This run uses the ASAP7 PDK with modified .lib files. The gates' delay, capacitance and power values were changed, so the results differ from those of the original ASAP7. The other PDK files (.lef, .gds, wire RC) are unchanged.

File: src/rtl/tcb_argmax_seq_pkg.sv
// Shared state type and score-extension helper for the sequential TCB argmax stage.
package tcb_pkg;

  typedef enum logic [1:0] {IDLE, SCAN, DONE} state_t;

  localparam int N_CLASS_DEF = 10;
  localparam int IDX_W       = $clog2(N_CLASS_DEF);
  localparam int SCORE_W_MAX = 64;

  // Sign- or zero-extends the low 'width' bits of val across the full word.
  function automatic logic [SCORE_W_MAX:0] extend_score(
    input logic [SCORE_W_MAX-1:0] val,
    input int                     width,
    input logic                   signed_flag
  );
    logic [SCORE_W_MAX:0] hi_mask;
    logic                 msb;
    hi_mask = {(SCORE_W_MAX+1){1'b1}} << width;
    msb     = |(val & (SCORE_W_MAX'(1) << (width - 1)));
    return ({1'b0, val} & ~hi_mask) | ({(SCORE_W_MAX+1){signed_flag & msb}} & hi_mask);
  endfunction

endpackage

File: src/rtl/tcb_argmax_seq_score_cmp.sv
// Combinational strict greater-than for one score pair, signed or unsigned.
module tcb_score_cmp
  import tcb_pkg::*;
#(
  parameter int SCORE_W      = 27,
  parameter bit SCORE_SIGNED = 1'b1
) (
  input  logic [SCORE_W-1:0] a,
  input  logic [SCORE_W-1:0] b,
  output logic               gt
);

  logic [SCORE_W_MAX:0] w_a_ext;
  logic [SCORE_W_MAX:0] w_b_ext;

  assign w_a_ext = extend_score(SCORE_W_MAX'(a), SCORE_W, SCORE_SIGNED);
  assign w_b_ext = extend_score(SCORE_W_MAX'(b), SCORE_W, SCORE_SIGNED);

  // Unsigned inputs arrive zero-extended, so a signed compare covers both modes.
  assign gt = $signed(w_a_ext) > $signed(w_b_ext);

endmodule

File: src/rtl/tcb_argmax_seq.sv
// Sequential argmax over N_CLASS scores, one class per cycle, with drop counting.
// Define TCB_ARGMAX_TOP2_EN to add second-best index (predict2) and margin outputs.
//
// state | meaning
// IDLE  | waiting for valid
// SCAN  | comparing classes 1..N_CLASS-1 against the running best
// DONE  | result registered, ready high for this one cycle; accepts a new valid
module tcb_argmax_seq
  import tcb_pkg::*;
#(
  parameter int N_CLASS      = 10,
  parameter int SCORE_W      = 27,
  parameter bit SCORE_SIGNED = 1'b1,
  parameter int DROP_W       = 16
) (
  input  logic                       clk,
  input  logic                       rst,
  input  logic [N_CLASS*SCORE_W-1:0] layer_out,
  input  logic                       valid,
  output logic [31:0]                predict,
  output logic                       ready,
  output logic                       busy,
  output logic [DROP_W-1:0]          drop_cnt
`ifdef TCB_ARGMAX_TOP2_EN
  ,
  output logic [31:0]                predict2,
  output logic [SCORE_W:0]           margin
`endif
);

  localparam int              CNT_W    = $clog2(N_CLASS);
  localparam logic [CNT_W-1:0] LAST_IDX = CNT_W'(N_CLASS - 1);

  state_t             r_state;
  logic [SCORE_W-1:0] r_score [N_CLASS];
  logic [CNT_W-1:0]   r_idx;
  logic [CNT_W-1:0]   r_best_idx;
  logic [SCORE_W-1:0] r_best_val;

  logic [SCORE_W-1:0] w_cur;
  logic               w_gt_best;
  logic [CNT_W-1:0]   w_best_idx_nx;
  logic [SCORE_W-1:0] w_best_val_nx;

  assign w_cur = r_score[r_idx];

  tcb_score_cmp #(
    .SCORE_W      (SCORE_W),
    .SCORE_SIGNED (SCORE_SIGNED)
  ) u_cmp_best (
    .a  (w_cur),
    .b  (r_best_val),
    .gt (w_gt_best)
  );

  // Strict compare keeps the lower index on ties.
  assign w_best_idx_nx = w_gt_best ? r_idx : r_best_idx;
  assign w_best_val_nx = w_gt_best ? w_cur : r_best_val;

`ifdef TCB_ARGMAX_TOP2_EN
  logic [CNT_W-1:0]   r_sec_idx;
  logic [SCORE_W-1:0] r_sec_val;
  logic               r_sec_full;
  logic               w_gt_sec;
  logic [CNT_W-1:0]   w_sec_idx_nx;
  logic [SCORE_W-1:0] w_sec_val_nx;
  logic [SCORE_W:0]   w_best_ext;
  logic [SCORE_W:0]   w_sec_ext;

  tcb_score_cmp #(
    .SCORE_W      (SCORE_W),
    .SCORE_SIGNED (SCORE_SIGNED)
  ) u_cmp_sec (
    .a  (w_cur),
    .b  (r_sec_val),
    .gt (w_gt_sec)
  );

  always_comb begin
    w_sec_idx_nx = r_sec_idx;
    w_sec_val_nx = r_sec_val;
    if (w_gt_best) begin
      w_sec_idx_nx = r_best_idx;
      w_sec_val_nx = r_best_val;
    end else if (!r_sec_full || w_gt_sec) begin
      w_sec_idx_nx = r_idx;
      w_sec_val_nx = w_cur;
    end
  end

  assign w_best_ext = {SCORE_SIGNED & w_best_val_nx[SCORE_W-1], w_best_val_nx};
  assign w_sec_ext  = {SCORE_SIGNED & w_sec_val_nx[SCORE_W-1], w_sec_val_nx};
`endif

  always_ff @(posedge clk) begin
    if (rst) begin
      r_state    <= IDLE;
      r_idx      <= '0;
      r_best_idx <= '0;
      r_best_val <= '0;
      predict    <= '0;
      ready      <= 1'b0;
      busy       <= 1'b0;
      drop_cnt   <= '0;
`ifdef TCB_ARGMAX_TOP2_EN
      r_sec_idx  <= '0;
      r_sec_val  <= '0;
      r_sec_full <= 1'b0;
      predict2   <= '0;
      margin     <= '0;
`endif
    end else begin
      ready <= 1'b0;
      case (r_state)
        IDLE, DONE: begin
          if (valid) begin
            for (int k = 0; k < N_CLASS; k++) begin
              r_score[k] <= layer_out[k*SCORE_W +: SCORE_W];
            end
            r_best_val <= layer_out[SCORE_W-1:0];
            r_best_idx <= '0;
            r_idx      <= CNT_W'(1);
            busy       <= 1'b1;
            r_state    <= SCAN;
`ifdef TCB_ARGMAX_TOP2_EN
            r_sec_val  <= layer_out[SCORE_W-1:0];
            r_sec_idx  <= '0;
            r_sec_full <= 1'b0;
`endif
          end else begin
            r_state <= IDLE;
          end
        end
        SCAN: begin
          if (valid && (drop_cnt != {DROP_W{1'b1}})) begin
            drop_cnt <= drop_cnt + DROP_W'(1);
          end
          r_best_val <= w_best_val_nx;
          r_best_idx <= w_best_idx_nx;
          r_idx      <= r_idx + CNT_W'(1);
`ifdef TCB_ARGMAX_TOP2_EN
          r_sec_val  <= w_sec_val_nx;
          r_sec_idx  <= w_sec_idx_nx;
          r_sec_full <= 1'b1;
`endif
          if (r_idx == LAST_IDX) begin
            predict <= {{(32-CNT_W){1'b0}}, w_best_idx_nx};
            ready   <= 1'b1;
            busy    <= 1'b0;
            r_state <= DONE;
`ifdef TCB_ARGMAX_TOP2_EN
            predict2 <= {{(32-CNT_W){1'b0}}, w_sec_idx_nx};
            margin   <= w_best_ext - w_sec_ext;
`endif
          end
        end
        default: r_state <= IDLE;
      endcase
    end
  end

endmodule

File: config.mk
export PLATFORM = asap7
export DESIGN_NAME = tcb_argmax_seq
export DESIGN_NICKNAME = d
export VERILOG_FILES = /design/src/rtl/tcb_argmax_seq_pkg.sv /design/src/rtl/tcb_argmax_seq_score_cmp.sv /design/src/rtl/tcb_argmax_seq.sv
export SDC_FILE = /design/constraint.sdc
export NUM_CORES = 1
export LEC_CHECK = 0
export BUFFER_PORTS_ARGS = -buffer_cell BUFx2_ASAP7_75t_R
export CAP_MARGIN = 20
export CORE_AREA = 3 3 26.1 26.3
export CORNER = WC
export DETAILED_ROUTE_END_ITERATION = 7
export DIE_AREA = 0 0 29.1 29.3
export PLACE_DENSITY = 0.67
export SKIP_LAST_GASP = 1
export SYNTH_ARGS = -nofsm -noshare
export SYNTH_HDL_FRONTEND = slang
export SYNTH_HIERARCHICAL = 1
export SYNTH_MINIMUM_KEEP_SIZE = 0
export SYNTH_SLANG_ARGS = --single-unit
export WC_NLDM_LIB_FILES = /design/modified/asap7sc7p5t_AO_RVT_SS_nldm_211120.lib /design/modified/asap7sc7p5t_INVBUF_RVT_SS_nldm_220122.lib /design/modified/asap7sc7p5t_OA_RVT_SS_nldm_211120.lib /design/modified/asap7sc7p5t_SIMPLE_RVT_SS_nldm_211120.lib /design/modified/asap7sc7p5t_SEQ_RVT_SS_nldm_220123.lib
File: constraint.sdc
# times in ps, capacitances in fF
create_clock -name clk -period 1310 [get_ports clk]
set_clock_uncertainty 20 [all_clocks]
set_input_delay 262 -clock clk [delete_from_list [all_inputs] [get_ports clk]]
set_output_delay 262 -clock clk [all_outputs]
set_load 5 [all_outputs]
File: asap7_excerpts/config.mk
# Excerpt of asap7/config.mk
# The design's config.mk overrides what is set with ?=.
export DONT_USE_CELLS          = *x1p*_ASAP7* *xp*_ASAP7*
export DONT_USE_CELLS          += SDF* ICG*
export IO_PLACER_H             ?= M4
export IO_PLACER_V             ?= M5
export PLACE_DENSITY ?= 0.60
export MIN_ROUTING_LAYER       ?= M2
export MIN_CLK_ROUTING_LAYER   ?= M4
export MAX_ROUTING_LAYER       ?= M7
File: asap7_excerpts/tech.lef
# Excerpt of asap7/lef/asap7_tech_1x_201209.lef
LAYER M2
  TYPE ROUTING ;
  DIRECTION HORIZONTAL ;
  WIDTH 0.018 ;
  PITCH 0.045 0.036 ;
END M2
LAYER M3
  TYPE ROUTING ;
  DIRECTION VERTICAL ;
  PITCH 0.036 ;
  WIDTH 0.018 ;
END M3
LAYER M4
  TYPE ROUTING ;
  DIRECTION HORIZONTAL ;
  PITCH 0.048 ;
  WIDTH 0.024 ;
END M4
LAYER M5
  TYPE ROUTING ;
  DIRECTION VERTICAL ;
  PITCH 0.048 ;
  WIDTH 0.024 ;
END M5
LAYER M6
  TYPE ROUTING ;
  DIRECTION HORIZONTAL ;
  PITCH 0.064 ;
  WIDTH 0.032 ;
END M6
LAYER M7
  TYPE ROUTING ;
  DIRECTION VERTICAL ;
  PITCH 0.064 ;
  WIDTH 0.032 ;
  TYPE ROUTING ;
  DIRECTION VERTICAL ;
END M7
# Excerpt of asap7/lef/asap7sc7p5t_28_R_1x_220121a.lef
SITE asap7sc7p5t
  CLASS CORE ;
  SIZE 0.054 BY 0.270 ;
END asap7sc7p5t
File: asap7_excerpts/setRC.tcl
# Excerpt of asap7/setRC.tcl
# kohm/um and fF/um, for estimates until the routed wires are extracted.
set_layer_rc -layer M2 -resistance 4.62311E-02 -capacitance 1.84542E-01
set_layer_rc -layer M3 -resistance 3.63251E-02 -capacitance 1.53955E-01
set_layer_rc -layer M4 -resistance 2.03083E-02 -capacitance 1.89434E-01
set_layer_rc -layer M5 -resistance 1.93005E-02 -capacitance 1.71593E-01
set_layer_rc -layer M6 -resistance 1.18619E-02 -capacitance 1.76146E-01
set_layer_rc -layer M7 -resistance 1.25311E-02 -capacitance 1.47030E-01
set_wire_rc -signal -resistance 3.23151E-02 -capacitance 1.73323E-01
set_wire_rc -clock -resistance 5.13971E-02 -capacitance 1.44549E-01
File: asap7_excerpts/modified/cells.lib
/* modified .lib (not the original values) */
/* An excerpt, not the whole library; the values are the modified ones that the flow read. It holds,
   for a selection of cell families, the type with the most total area after synthesis. Some cells
   of the worst setup path after synthesis are included. Delay tables are given for some arcs of
   that path, cut to the rows and columns near its slews and loads. Of an arc's conditions, only
   those that set its delay on the path are kept. Further tables are examples, with their first few
   index points only. All files have the units and conditions of the first. Other cells, attributes
   and tables are omitted. */
/* /design/modified/asap7sc7p5t_AO_RVT_SS_nldm_211120.lib (modified) */
library (asap7sc7p5t_AO_RVT_SS_nldm_211120) {
  delay_model : table_lookup;
  capacitive_load_unit (1,ff);
  leakage_power_unit : "1pW";
  time_unit : "1ps";
  voltage_unit : "1V";
  nom_voltage : 0.63;
  lu_table_template (delay_template_7x7_x1) {
    variable_1 : input_net_transition;
    variable_2 : total_output_net_capacitance;
  }
  power_lut_template (power_template_7x7_x1) {
    variable_1 : input_transition_time;
    variable_2 : total_output_net_capacitance;
  }
  cell (AO21x1_ASAP7_75t_R) {
    area : 0.08748;
    leakage_power () {
      value : 1116.9;
    }
    pin (Y) {
      direction : output;
      function : "(A1 * A2) + (B)";
      internal_power () {
        related_pin : "B";
        when : "(!A1 * !A2)";
        rise_power (power_template_7x7_x1) {
          index_1 ("5, 10, 20");
          index_2 ("0.72, 1.44");
          values ( \
            "0.165135, 0.170552", \
            "0.160351, 0.165978", \
            "0.151557, 0.156535" \
          );
        }
      }
    }
    pin (A1) {
      direction : input;
      capacitance : 0.463055;
    }
    pin (A2) {
      direction : input;
      capacitance : 0.475427;
    }
    pin (B) {
      direction : input;
      capacitance : 0.476227;
    }
  }
  cell (AOI211x1_ASAP7_75t_R) {
    area : 0.17496;
    pin (Y) {
      direction : output;
      function : "(!A1 * !B * !C) + (!A2 * !B * !C)";
      timing () {
        related_pin : "B";
        timing_sense : negative_unate;
        timing_type : combinational;
        when : "(!A1 * A2 * !C)";
        cell_rise (delay_template_7x7_x1) {
          index_1 ("20, 40");
          index_2 ("0.72, 1.44");
          values ( \
            "28.713, 37.5302", \
            "33.7327, 43.2136" \
          );
        }
      }
    }
    pin (A1) {
      direction : input;
      capacitance : 0.684658;
    }
    pin (A2) {
      direction : input;
      capacitance : 0.758576;
    }
    pin (B) {
      direction : input;
      capacitance : 0.738104;
    }
    pin (C) {
      direction : input;
      capacitance : 0.813968;
    }
  }
}
/* /design/modified/asap7sc7p5t_INVBUF_RVT_SS_nldm_220122.lib (modified) */
library (asap7sc7p5t_INVBUF_RVT_SS_nldm_211120) {
  lu_table_template (delay_template_7x7_x1) {
    variable_1 : input_net_transition;
    variable_2 : total_output_net_capacitance;
  }
  cell (BUFx2_ASAP7_75t_R) {
    area : 0.0729;
    leakage_power () {
      value : 848.655;
    }
    pin (Y) {
      direction : output;
      function : "A";
    }
    pin (A) {
      direction : input;
      capacitance : 0.683775;
    }
  }
  cell (BUFx3_ASAP7_75t_R) {
    area : 0.08748;
    pin (Y) {
      direction : output;
      function : "A";
      timing () {
        related_pin : "A";
        timing_sense : positive_unate;
        timing_type : combinational;
        cell_fall (delay_template_7x7_x1) {
          index_1 ("10, 20, 40, 80, 160");
          index_2 ("5.76, 11.52, 23.04");
          values ( \
            "31.2037, 39.9971, 56.6643", \
            "34.4348, 43.2354, 59.9156", \
            "40.5493, 49.3463, 65.9077", \
            "50.3752, 59.3687, 76.0269", \
            "63.3735, 72.605, 89.5171" \
          );
        }
      }
    }
    pin (A) {
      direction : input;
      capacitance : 0.793404;
    }
  }
  cell (INVx1_ASAP7_75t_R) {
    area : 0.04374;
    leakage_power () {
      value : 417.223;
    }
    pin (Y) {
      direction : output;
      function : "!A";
      timing () {
        related_pin : "A";
        timing_sense : negative_unate;
        timing_type : combinational;
        cell_fall (delay_template_7x7_x1) {
          index_1 ("20, 40, 80");
          index_2 ("1.44, 2.88");
          values ( \
            "17.4358, 24.5013", \
            "23.7688, 32.2434", \
            "32.5774, 44.4681" \
          );
        }
      }
    }
    pin (A) {
      direction : input;
      capacitance : 0.590341;
    }
  }
}
/* /design/modified/asap7sc7p5t_OA_RVT_SS_nldm_211120.lib (modified) */
library (asap7sc7p5t_OA_RVT_SS_nldm_211120) {
  lu_table_template (delay_template_7x7_x1) {
    variable_1 : input_net_transition;
    variable_2 : total_output_net_capacitance;
  }
  cell (OA211x2_ASAP7_75t_R) {
    area : 0.11664;
    leakage_power () {
      value : 1369.28;
    }
    pin (Y) {
      direction : output;
      function : "(A1 * B * C) + (A2 * B * C)";
      timing () {
        related_pin : "A2";
        timing_sense : positive_unate;
        timing_type : combinational;
        cell_fall (delay_template_7x7_x1) {
          index_1 ("5, 10, 20, 40");
          index_2 ("1.44, 2.88");
          values ( \
            "43.7994, 49.3085", \
            "45.0059, 50.51", \
            "47.2075, 52.6986", \
            "52.4247, 57.9154" \
          );
        }
      }
    }
    pin (A1) {
      direction : input;
      capacitance : 0.475144;
    }
    pin (A2) {
      direction : input;
      capacitance : 0.505473;
    }
    pin (B) {
      direction : input;
      capacitance : 0.383189;
    }
    pin (C) {
      direction : input;
      capacitance : 0.393914;
    }
  }
}
/* /design/modified/asap7sc7p5t_SIMPLE_RVT_SS_nldm_211120.lib (modified) */
library (asap7sc7p5t_SIMPLE_RVT_SS_nldm_211120) {
  lu_table_template (delay_template_7x7_x1) {
    variable_1 : input_net_transition;
    variable_2 : total_output_net_capacitance;
  }
  power_lut_template (power_template_7x7_x1) {
    variable_1 : input_transition_time;
    variable_2 : total_output_net_capacitance;
  }
  cell (AND2x2_ASAP7_75t_R) {
    area : 0.08748;
    leakage_power () {
      value : 1513.17;
    }
    pin (Y) {
      direction : output;
      function : "(A * B)";
      timing () {
        related_pin : "B";
        timing_sense : positive_unate;
        timing_type : combinational;
        cell_fall (delay_template_7x7_x1) {
          index_1 ("10, 20, 40");
          index_2 ("1.44, 2.88, 5.76");
          values ( \
            "36.1601, 41.8039, 51.356", \
            "40.4503, 46.0913, 55.6652", \
            "49.0918, 54.6294, 64.0948" \
          );
        }
      }
    }
    pin (A) {
      direction : input;
      capacitance : 0.61307;
    }
    pin (B) {
      direction : input;
      capacitance : 0.671832;
    }
  }
  cell (MAJx2_ASAP7_75t_R) {
    area : 0.13122;
    leakage_power () {
      value : 1130.07;
    }
    pin (Y) {
      direction : output;
      function : "(A * B) + (A * C) + (B * C)";
      timing () {
        related_pin : "A";
        timing_sense : positive_unate;
        timing_type : combinational;
        cell_rise (delay_template_7x7_x1) {
          index_1 ("5, 10");
          index_2 ("1.44, 2.88, 5.76");
          values ( \
            "26.0022, 30.8316, 39.1947", \
            "27.253, 32.069, 40.4422" \
          );
        }
      }
    }
    pin (A) {
      direction : input;
      capacitance : 0.700409;
    }
    pin (B) {
      direction : input;
      capacitance : 1.31825;
    }
    pin (C) {
      direction : input;
      capacitance : 1.1121;
    }
  }
  cell (NAND2x1_ASAP7_75t_R) {
    area : 0.08748;
    leakage_power () {
      value : 560.945;
    }
    pin (Y) {
      direction : output;
      function : "(!A) + (!B)";
      timing () {
        related_pin : "A";
        timing_sense : negative_unate;
        timing_type : combinational;
        cell_rise (delay_template_7x7_x1) {
          index_1 ("10, 20, 40, 80");
          index_2 ("1.44, 2.88, 5.76");
          values ( \
            "18.5608, 26.6541, 42.5678", \
            "21.6039, 29.6974, 45.6958", \
            "27.9869, 36.221, 51.9034", \
            "37.8571, 48.438, 65.0913" \
          );
        }
      }
    }
    pin (A) {
      direction : input;
      capacitance : 1.10063;
    }
    pin (B) {
      direction : input;
      capacitance : 1.10009;
    }
  }
  cell (NOR2x1_ASAP7_75t_R) {
    area : 0.08748;
    leakage_power () {
      value : 784.467;
    }
    pin (Y) {
      direction : output;
      function : "(!A * !B)";
      timing () {
        related_pin : "A";
        timing_sense : negative_unate;
        timing_type : combinational;
        cell_rise (delay_template_7x7_x1) {
          index_1 ("5, 10, 20");
          index_2 ("0.72, 1.44");
          values ( \
            "13.8053, 18.4089", \
            "15.421, 20.0588", \
            "18.2182, 22.8906" \
          );
        }
      }
      internal_power () {
        related_pin : "B";
        rise_power (power_template_7x7_x1) {
          index_1 ("5, 10, 20");
          index_2 ("0.72, 1.44, 2.88");
          values ( \
            "0.191597, 0.194386, 0.195917", \
            "0.18646, 0.189805, 0.192603", \
            "0.182316, 0.185037, 0.189215" \
          );
        }
      }
    }
    pin (A) {
      direction : input;
      capacitance : 0.836782;
    }
    pin (B) {
      direction : input;
      capacitance : 0.850532;
    }
  }
  cell (OR3x1_ASAP7_75t_R) {
    area : 0.08748;
    pin (Y) {
      direction : output;
      function : "(A) + (B) + (C)";
      timing () {
        related_pin : "A";
        timing_sense : positive_unate;
        timing_type : combinational;
        cell_fall (delay_template_7x7_x1) {
          index_1 ("5, 10, 20, 40");
          index_2 ("0.72, 1.44, 2.88, 5.76");
          values ( \
            "33.0281, 37.5435, 44.9526, 57.6651", \
            "33.6305, 38.1621, 45.5697, 58.2708", \
            "35.4459, 39.9764, 47.373, 60.0925", \
            "39.9917, 44.4941, 51.8951, 64.6117" \
          );
        }
      }
    }
    pin (A) {
      direction : input;
      capacitance : 0.543687;
    }
    pin (B) {
      direction : input;
      capacitance : 0.505794;
    }
    pin (C) {
      direction : input;
      capacitance : 0.50631;
    }
  }
  cell (OR4x1_ASAP7_75t_R) {
    area : 0.10206;
    leakage_power () {
      value : 444.168;
    }
    pin (Y) {
      direction : output;
      function : "(A) + (B) + (C) + (D)";
    }
    pin (A) {
      direction : input;
      capacitance : 0.548448;
    }
    pin (B) {
      direction : input;
      capacitance : 0.504781;
    }
    pin (C) {
      direction : input;
      capacitance : 0.500794;
    }
    pin (D) {
      direction : input;
      capacitance : 0.519697;
    }
  }
  cell (TIELOx1_ASAP7_75t_R) {
    area : 0.04374;
    leakage_power () {
      value : 0.965288;
    }
    pin (L) {
      direction : output;
      function : "0";
    }
  }
  cell (XNOR2x1_ASAP7_75t_R) {
    area : 0.17496;
    pin (Y) {
      direction : output;
      function : "(A * B) + (!A * !B)";
      timing () {
        related_pin : "A";
        timing_sense : positive_unate;
        timing_type : combinational;
        when : "B";
        cell_rise (delay_template_7x7_x1) {
          index_1 ("40, 80");
          index_2 ("0.72, 1.44");
          values ( \
            "27.5602, 29.876", \
            "34.5327, 36.9544" \
          );
        }
      }
    }
    pin (A) {
      direction : input;
      capacitance : 1.78317;
    }
    pin (B) {
      direction : input;
      capacitance : 1.79446;
    }
  }
  cell (XNOR2x2_ASAP7_75t_R) {
    area : 0.16038;
    leakage_power () {
      value : 2033.58;
    }
    pin (Y) {
      direction : output;
      function : "(A * B) + (!A * !B)";
    }
    pin (A) {
      direction : input;
      capacitance : 1.1548;
    }
    pin (B) {
      direction : input;
      capacitance : 1.09925;
    }
  }
}
/* /design/modified/asap7sc7p5t_SEQ_RVT_SS_nldm_220123.lib (modified) */
library (asap7sc7p5t_SEQ_RVT_SS_nldm_220123) {
  lu_table_template (delay_template_7x7) {
    variable_1 : input_net_transition;
    variable_2 : total_output_net_capacitance;
  }
  power_lut_template (passive_power_template_7x1) {
    variable_1 : input_transition_time;
  }
  cell (DFFHQNx1_ASAP7_75t_R) {
    area : 0.2916;
    leakage_power () {
      value : 1227.81;
    }
    pin (QN) {
      direction : output;
      function : "IQN";
      timing () {
        related_pin : "CLK";
        timing_sense : non_unate;
        timing_type : rising_edge;
        cell_fall (delay_template_7x7) {
          index_1 ("5, 10");
          index_2 ("2.88, 5.76");
          values ( \
            "100.266, 121.4", \
            "102.288, 123.428" \
          );
        }
      }
    }
    pin (CLK) {
      direction : input;
      capacitance : 0.527033;
      internal_power () {
        when : "(!D * !QN)";
        fall_power (passive_power_template_7x1) {
          index_1 ("5, 10");
          values ( \
            "0.861987, 0.85797" \
          );
        }
      }
    }
    pin (D) {
      direction : input;
      capacitance : 0.619177;
    }
    ff (IQN,IQNN) {
      clocked_on : "CLK";
      next_state : "!D";
    }
  }
}
Results with the modified .lib:
Use of the excerpt's cells after synthesis
{"cell_type": "DFFHQNx1", "count": 333, "area_um2": 97.103}
{"cell_type": "AO21x1", "count": 420, "area_um2": 36.742}
{"cell_type": "NOR2x1", "count": 277, "area_um2": 24.232}
{"cell_type": "AND2x2", "count": 136, "area_um2": 11.897}
{"cell_type": "BUFx2", "count": 123, "area_um2": 8.967}
{"cell_type": "INVx1", "count": 148, "area_um2": 6.474}
{"cell_type": "OA211x2", "count": 44, "area_um2": 5.132}
{"cell_type": "AOI211x1", "count": 28, "area_um2": 4.899}
{"cell_type": "NAND2x1", "count": 47, "area_um2": 4.112}
{"cell_type": "OR4x1", "count": 32, "area_um2": 3.266}
{"cell_type": "OR3x1", "count": 24, "area_um2": 2.100}
{"cell_type": "XNOR2x2", "count": 12, "area_um2": 1.925}
{"cell_type": "BUFx3", "count": 18, "area_um2": 1.575}
{"cell_type": "XNOR2x1", "count": 6, "area_um2": 1.050}
{"cell_type": "MAJx2", "count": 3, "area_um2": 0.394}
{"cell_type": "TIELOx1", "count": 1, "area_um2": 0.044}
{"cell_type": "types not in the excerpt (23)", "count": 217, "area_um2": 26.302}
{"cell_type": "all cells", "count": 1869, "area_um2": 236.211}

Slew, load and delay along the worst setup path after synthesis
Ideal clock, no wire load.
{"block": "synth_launch", "path_kind": "reg2reg", "launch_clk_at_ps": 0.0}
{"cell_type": "DFFHQNx1", "pins": "CLK->QN", "edge_in_out": "rise->fall", "input_slew_ps": 0.0, "load_fF": 5.34, "arc_delay_ps": 116.3}
{"cell_type": "BUFx3", "pins": "A->Y", "edge_in_out": "fall->fall", "input_slew_ps": 86.3, "load_fF": 8.29, "arc_delay_ps": 55.4}
{"cell_type": "BUFx3", "pins": "A->Y", "edge_in_out": "fall->fall", "input_slew_ps": 32.3, "load_fF": 6.72, "arc_delay_ps": 39.7}
{"cell_type": "AND2x2", "pins": "B->Y", "edge_in_out": "fall->fall", "input_slew_ps": 26.1, "load_fF": 0.48, "arc_delay_ps": 39.3}
{"cell_type": "AO21x1", "pins": "B->Y", "edge_in_out": "fall->fall", "input_slew_ps": 13.9, "load_fF": 0.50, "arc_delay_ps": 40.4}
{"cell_type": "OA211x2", "pins": "A2->Y", "edge_in_out": "fall->fall", "input_slew_ps": 17.4, "load_fF": 0.54, "arc_delay_ps": 43.2}
{"cell_type": "OR3x1", "pins": "A->Y", "edge_in_out": "fall->fall", "input_slew_ps": 17.9, "load_fF": 1.75, "arc_delay_ps": 41.2}
{"cell_type": "NAND2x1", "pins": "A->Y", "edge_in_out": "fall->rise", "input_slew_ps": 23.8, "load_fF": 2.93, "arc_delay_ps": 31.2}
{"cell_type": "XNOR2x1", "pins": "A->Y", "edge_in_out": "rise->rise", "input_slew_ps": 45.6, "load_fF": 0.39, "arc_delay_ps": 27.5}
{"cell_type": "OA211x2", "pins": "C->Y", "edge_in_out": "rise->rise", "input_slew_ps": 16.3, "load_fF": 1.06, "arc_delay_ps": 36.4}
{"cell_type": "AND4x1", "pins": "B->Y", "edge_in_out": "rise->rise", "input_slew_ps": 18.0, "load_fF": 1.09, "arc_delay_ps": 57.0}
{"cell_type": "AND4x1", "pins": "B->Y", "edge_in_out": "rise->rise", "input_slew_ps": 34.0, "load_fF": 1.37, "arc_delay_ps": 64.5}
{"cell_type": "OA21x2", "pins": "B->Y", "edge_in_out": "rise->rise", "input_slew_ps": 38.5, "load_fF": 1.05, "arc_delay_ps": 34.4}
{"cell_type": "OA31x2", "pins": "A3->Y", "edge_in_out": "rise->rise", "input_slew_ps": 15.2, "load_fF": 3.74, "arc_delay_ps": 43.7}
{"cell_type": "INVx1", "pins": "A->Y", "edge_in_out": "rise->fall", "input_slew_ps": 33.2, "load_fF": 2.44, "arc_delay_ps": 27.2}
{"cell_type": "OA21x2", "pins": "A1->Y", "edge_in_out": "fall->fall", "input_slew_ps": 31.4, "load_fF": 3.98, "arc_delay_ps": 46.1}
{"cell_type": "BUFx2", "pins": "A->Y", "edge_in_out": "fall->fall", "input_slew_ps": 28.0, "load_fF": 3.74, "arc_delay_ps": 37.6}
{"cell_type": "AO32x1", "pins": "B1->Y", "edge_in_out": "fall->fall", "input_slew_ps": 22.9, "load_fF": 0.74, "arc_delay_ps": 59.6}
{"cell_type": "AOI211x1", "pins": "B->Y", "edge_in_out": "fall->rise", "input_slew_ps": 23.8, "load_fF": 0.62, "arc_delay_ps": 28.4}
{"block": "synth_capture", "arrival_time_ps": 869.1, "t_required_ps": 1256.4, "slack_ps": 387.3}

Results with the modified .lib:
==> run metrics <==
number of port buffers roughly 290; register bit total from synthesis roughly 330; crit share post-route 0.8939; first-pass GRT wire length around 9000 um; post-synthesis cell count about 1.9k; worst-path fanout max ~80; Num CTS Buffers 18; largest net degree at the start of global routing approximately 160; IO Count about 320; Pre-antenna DRT Iters 4; # DRC 0; max cap viols 0; vias in the first global route ~15k; crit path capture type register; Post-CTS Setup Inserts 0; Tot GR Track Use 0.08671; routability cong. 0.5873; Hold Fails Final Rpt 0; vias per inst approximately 7.4; Crit Path Class register to register; Area Growth Syn to Fin 9.944%; M3 wire len between 2000 and 3000 um; DRT M2 WL 2390 um; routed length per instance ~2.9 um; TritonCTS clock tree built; hold_sp r_best_idx[0]; DIE HEIGHT ~29 um; RSZ-0062 raised after global routing false; share of layout cells above drive strength 1 0.2882; Worst-path clk slew ~24 ps; CP required ~1400 ps; Arr. time, crit path between 1000 and 1500 ps; Peak VDD IR between 1.5 and 2 mV; post-CTS resize count 0; Die Area roughly 850 um^2; R2R Path End r_best_val[20]; final setup fails 0; CTS H-Tree Depth 1; Slew Limit Fails 0; sequential area share after synthesis 0.4111; Detail Route Antenna Nets 0; R2R Setup Slk about 140 ps; initial core utilization 0.4464; final instance area approximately 260 um^2; Root Driver BUFx8; Mapped Avg Cell Area 0.1264 um^2; total vias in the final route about 17k; Ys Warns 39; setup_tns 0 ps; Post-DP HPWL about 5000 um; highest clock rate between 0.8 and 0.9 GHz; worst hold stages 1; Worst Hold Endpoint r_best_idx[0]; DP Area roughly 250 um^2; synth unique cells 39; Post-Route WL about 6500 um; clock latency on the worst-skew pair approximately 120 ps; relative slew slack 0.05641; Post-Syn Area ~240 um^2; chip width between 20 and 30 um; Critical Path Source Type register; M4 wire length about 950 um; Static Leak between 1000 and 1500 nW; Overflow after GRT 0; Num Clock Sinks between 300 and 400; path category of the worst min-delay check register to register; Clock Tree Buf Depth 3; Slew @ Worst Pin 301.9 ps; fin crit period about 1200 ps; Max stage delay on crit path approximately 150 ps; Core ar. between 500 and 600 um^2; Pwr Density between 4000 and 5000 nW/um^2; num rows between 80 and 90; Nets approximately 2.3k; slowest CP cell AO21x2; CTS Hold Bufs 0; Initial DRC Count roughly 560; total chip power between 1 and 1.5 mW; Hold WS approximately 63 ps; CP Cell Sequence BUFx10 > BUFx24 > AND2x2 > AO21x1 > AO221x1 > AO21x1 > NAND2x1 > XNOR2x2 > AND2x4 > AND4x1 > AND4x1 > OA21x2 > OA31x2 > AO21x2 > AND3x1 > AOI211x1; Worst Reg-to-Reg Cells 16; ant diodes 0; status completed
==> kinds of logic after synthesis <==
| kind of cell | count (synthesis) | share of synthesized area |
|---|---|---|
| adders and majority gates | 3 | 0.001667 |
| and+or+nand+nor | 588 | 0.2218 |
| AOI/OAI and AO/OA | 612 | 0.2662 |
| DFF | 333 | 0.4111 |
| buffers and inverters | 314 | 0.08648 |
| other | 1 | 0.0001852 |
| xor gates and xnor gates | 18 | 0.01259 |
==> layout by cell type, fill, tap and decap left out, types with 2 or more instances in the layout <==
| master | n |
|---|---|
| OA21x2 | 30 |
| INVx4 | 2 |
| BUFx8 | 6 |
| OA211x2 | 44 |
| XNOR2x1 | 6 |
| INVx1 | 149 |
| AO221x1 | 18 |
| INVx2 | 3 |
| MAJx2 | 3 |
| BUFx16f | 16 |
| XNOR2x2 | 12 |
| OAI21x1 | 12 |
| BUFx2 | 303 |
| DFFHQNx3 | 2 |
| OAI22x1 | 4 |
| BUFx3 | 2 |
| TIELOx1 | 28 |
| AOI22x1 | 4 |
| AO211x2 | 12 |
| AO21x1 | 419 |
| OR3x1 | 24 |
| INVx5 | 3 |
| NAND2x1 | 47 |
| AND2x2 | 136 |
| AO32x1 | 27 |
| AO22x1 | 7 |
| BUFx10 | 2 |
| NOR2x1 | 277 |
| OR5x1 | 2 |
| DFFHQNx2 | 2 |
| NOR3x1 | 2 |
| OR4x1 | 32 |
| AOI211x1 | 28 |
| AND4x1 | 7 |
| AND3x1 | 49 |
| AOI21x1 | 3 |
| OR2x2 | 7 |
| AND5x1 | 2 |
| BUFx6f | 2 |
| DFFHQNx1 | 329 |
==> critical path: cells and delay by family, from the launching register on <==
kind | cells | cell delay [ps]
buf+inv | 2 | 132
flops | 1 | 135
compound gates | 7 | 425
xor+xnor | 1 | 32
simple gates | 6 | 341
==> where the power goes <==
part	switching, mW	leakage, nW	internal, mW
clock network	0.0968	68.7	0.123
registers	0.0310	386	0.585
logic	0.0960	1040	0.193
==> sequential cells by signal, summed over array words and instances (netlist names), named ones only <==
register and flops:
drop_cnt 16, r_best_val 27, r_best_idx 4, r_state 2, predict 4, ready 1
r_score 270, r_idx 4, busy 1
==> cell usage after synthesis <==
cell / n / share of area
AND2x2: 136 / 0.050
AND2x4: 1 / 0.00062
AND3x1: 50 / 0.019
AND4x1: 7 / 0.0030
AND5x1: 2 / 0.00099
AO211x2: 12 / 0.012
AO21x1: 420 / 0.16
AO221x1: 18 / 0.011
AO22x1: 7 / 0.0039
AO31x2: 1 / 0.00099
AO32x1: 27 / 0.013
AOI211x1: 28 / 0.021
AOI21x1: 3 / 0.0015
AOI22x1: 4 / 0.0025
BUFx2: 123 / 0.038
BUFx3: 18 / 0.0067
BUFx4f: 2 / 0.00099
BUFx6f: 21 / 0.013
DFFHQNx1: 333 / 0.41
INVx1: 148 / 0.027
INVx2: 2 / 0.00049
MAJx2: 3 / 0.0017
NAND2x1: 47 / 0.017
NAND3x1: 1 / 0.00068
NOR2x1: 277 / 0.10
NOR3x1: 2 / 0.0014
OA211x2: 44 / 0.022
OA21x2: 30 / 0.013
OA222x2: 1 / 0.00074
OA31x2: 1 / 0.00093
OAI21x1: 12 / 0.0059
OAI22x1: 4 / 0.0025
OR2x2: 7 / 0.0026
OR3x1: 24 / 0.0089
OR4x1: 32 / 0.014
OR5x1: 2 / 0.00099
TIELOx1: 1 / 0.00019
XNOR2x1: 6 / 0.0044
XNOR2x2: 12 / 0.0081
==> metal layers <==
metal,track usage,part of all wire,vias up
M1,-,-,6629
M2,0.1842,0.37,8817
M3,0.1452,0.40,1005
M4,0.05675,0.15,248
M5,0.04457,0.086,2
M6,0,0.00046,0
M7,0,0,-
==> stage by stage <==
stage	setup WS (ps)	std cells	util
6_report	139.0	2245	0.4908
2_1_floorplan	387.3	1896	-
3_5_place_dp	210.5	2212	0.4758
3_3_place_gp	216.3	2212	0.4758
4_1_cts	196.9	2244	0.4899
5_1_grt	111.3	2245	0.4908
==> how the worst max path moves through the flow <==
stage	from	to	slack, ps	depth (start not counted)
6_report	register	r_best_val[20]	139	16
2_1_floorplan	register	r_best_val[10]	387	18
3_5_place_dp	register	r_best_val[16]	210	15
4_1_cts	register	r_best_val[21]	197	15
5_1_grt	register	r_best_val[24]	111	16
3_3_place_gp	register	r_best_val[26]	216	15
==> final cells by class <==
class | instances | area (um^2)
Clock buffer | 22 | 6.182
Fill cell | 2680 | 269.5
Inverter | 150 | 6.663
Clock inverter | 10 | 1.298
Tie cell | 28 | 1.225
Timing Repair Buffer | 311 | 23.52
Multi-Input combinational cell | 1221 | 118.7
Tap cell | 170 | 4.957
Sequential cell | 333 | 97.19
Power figures use the tool's default switching activity.
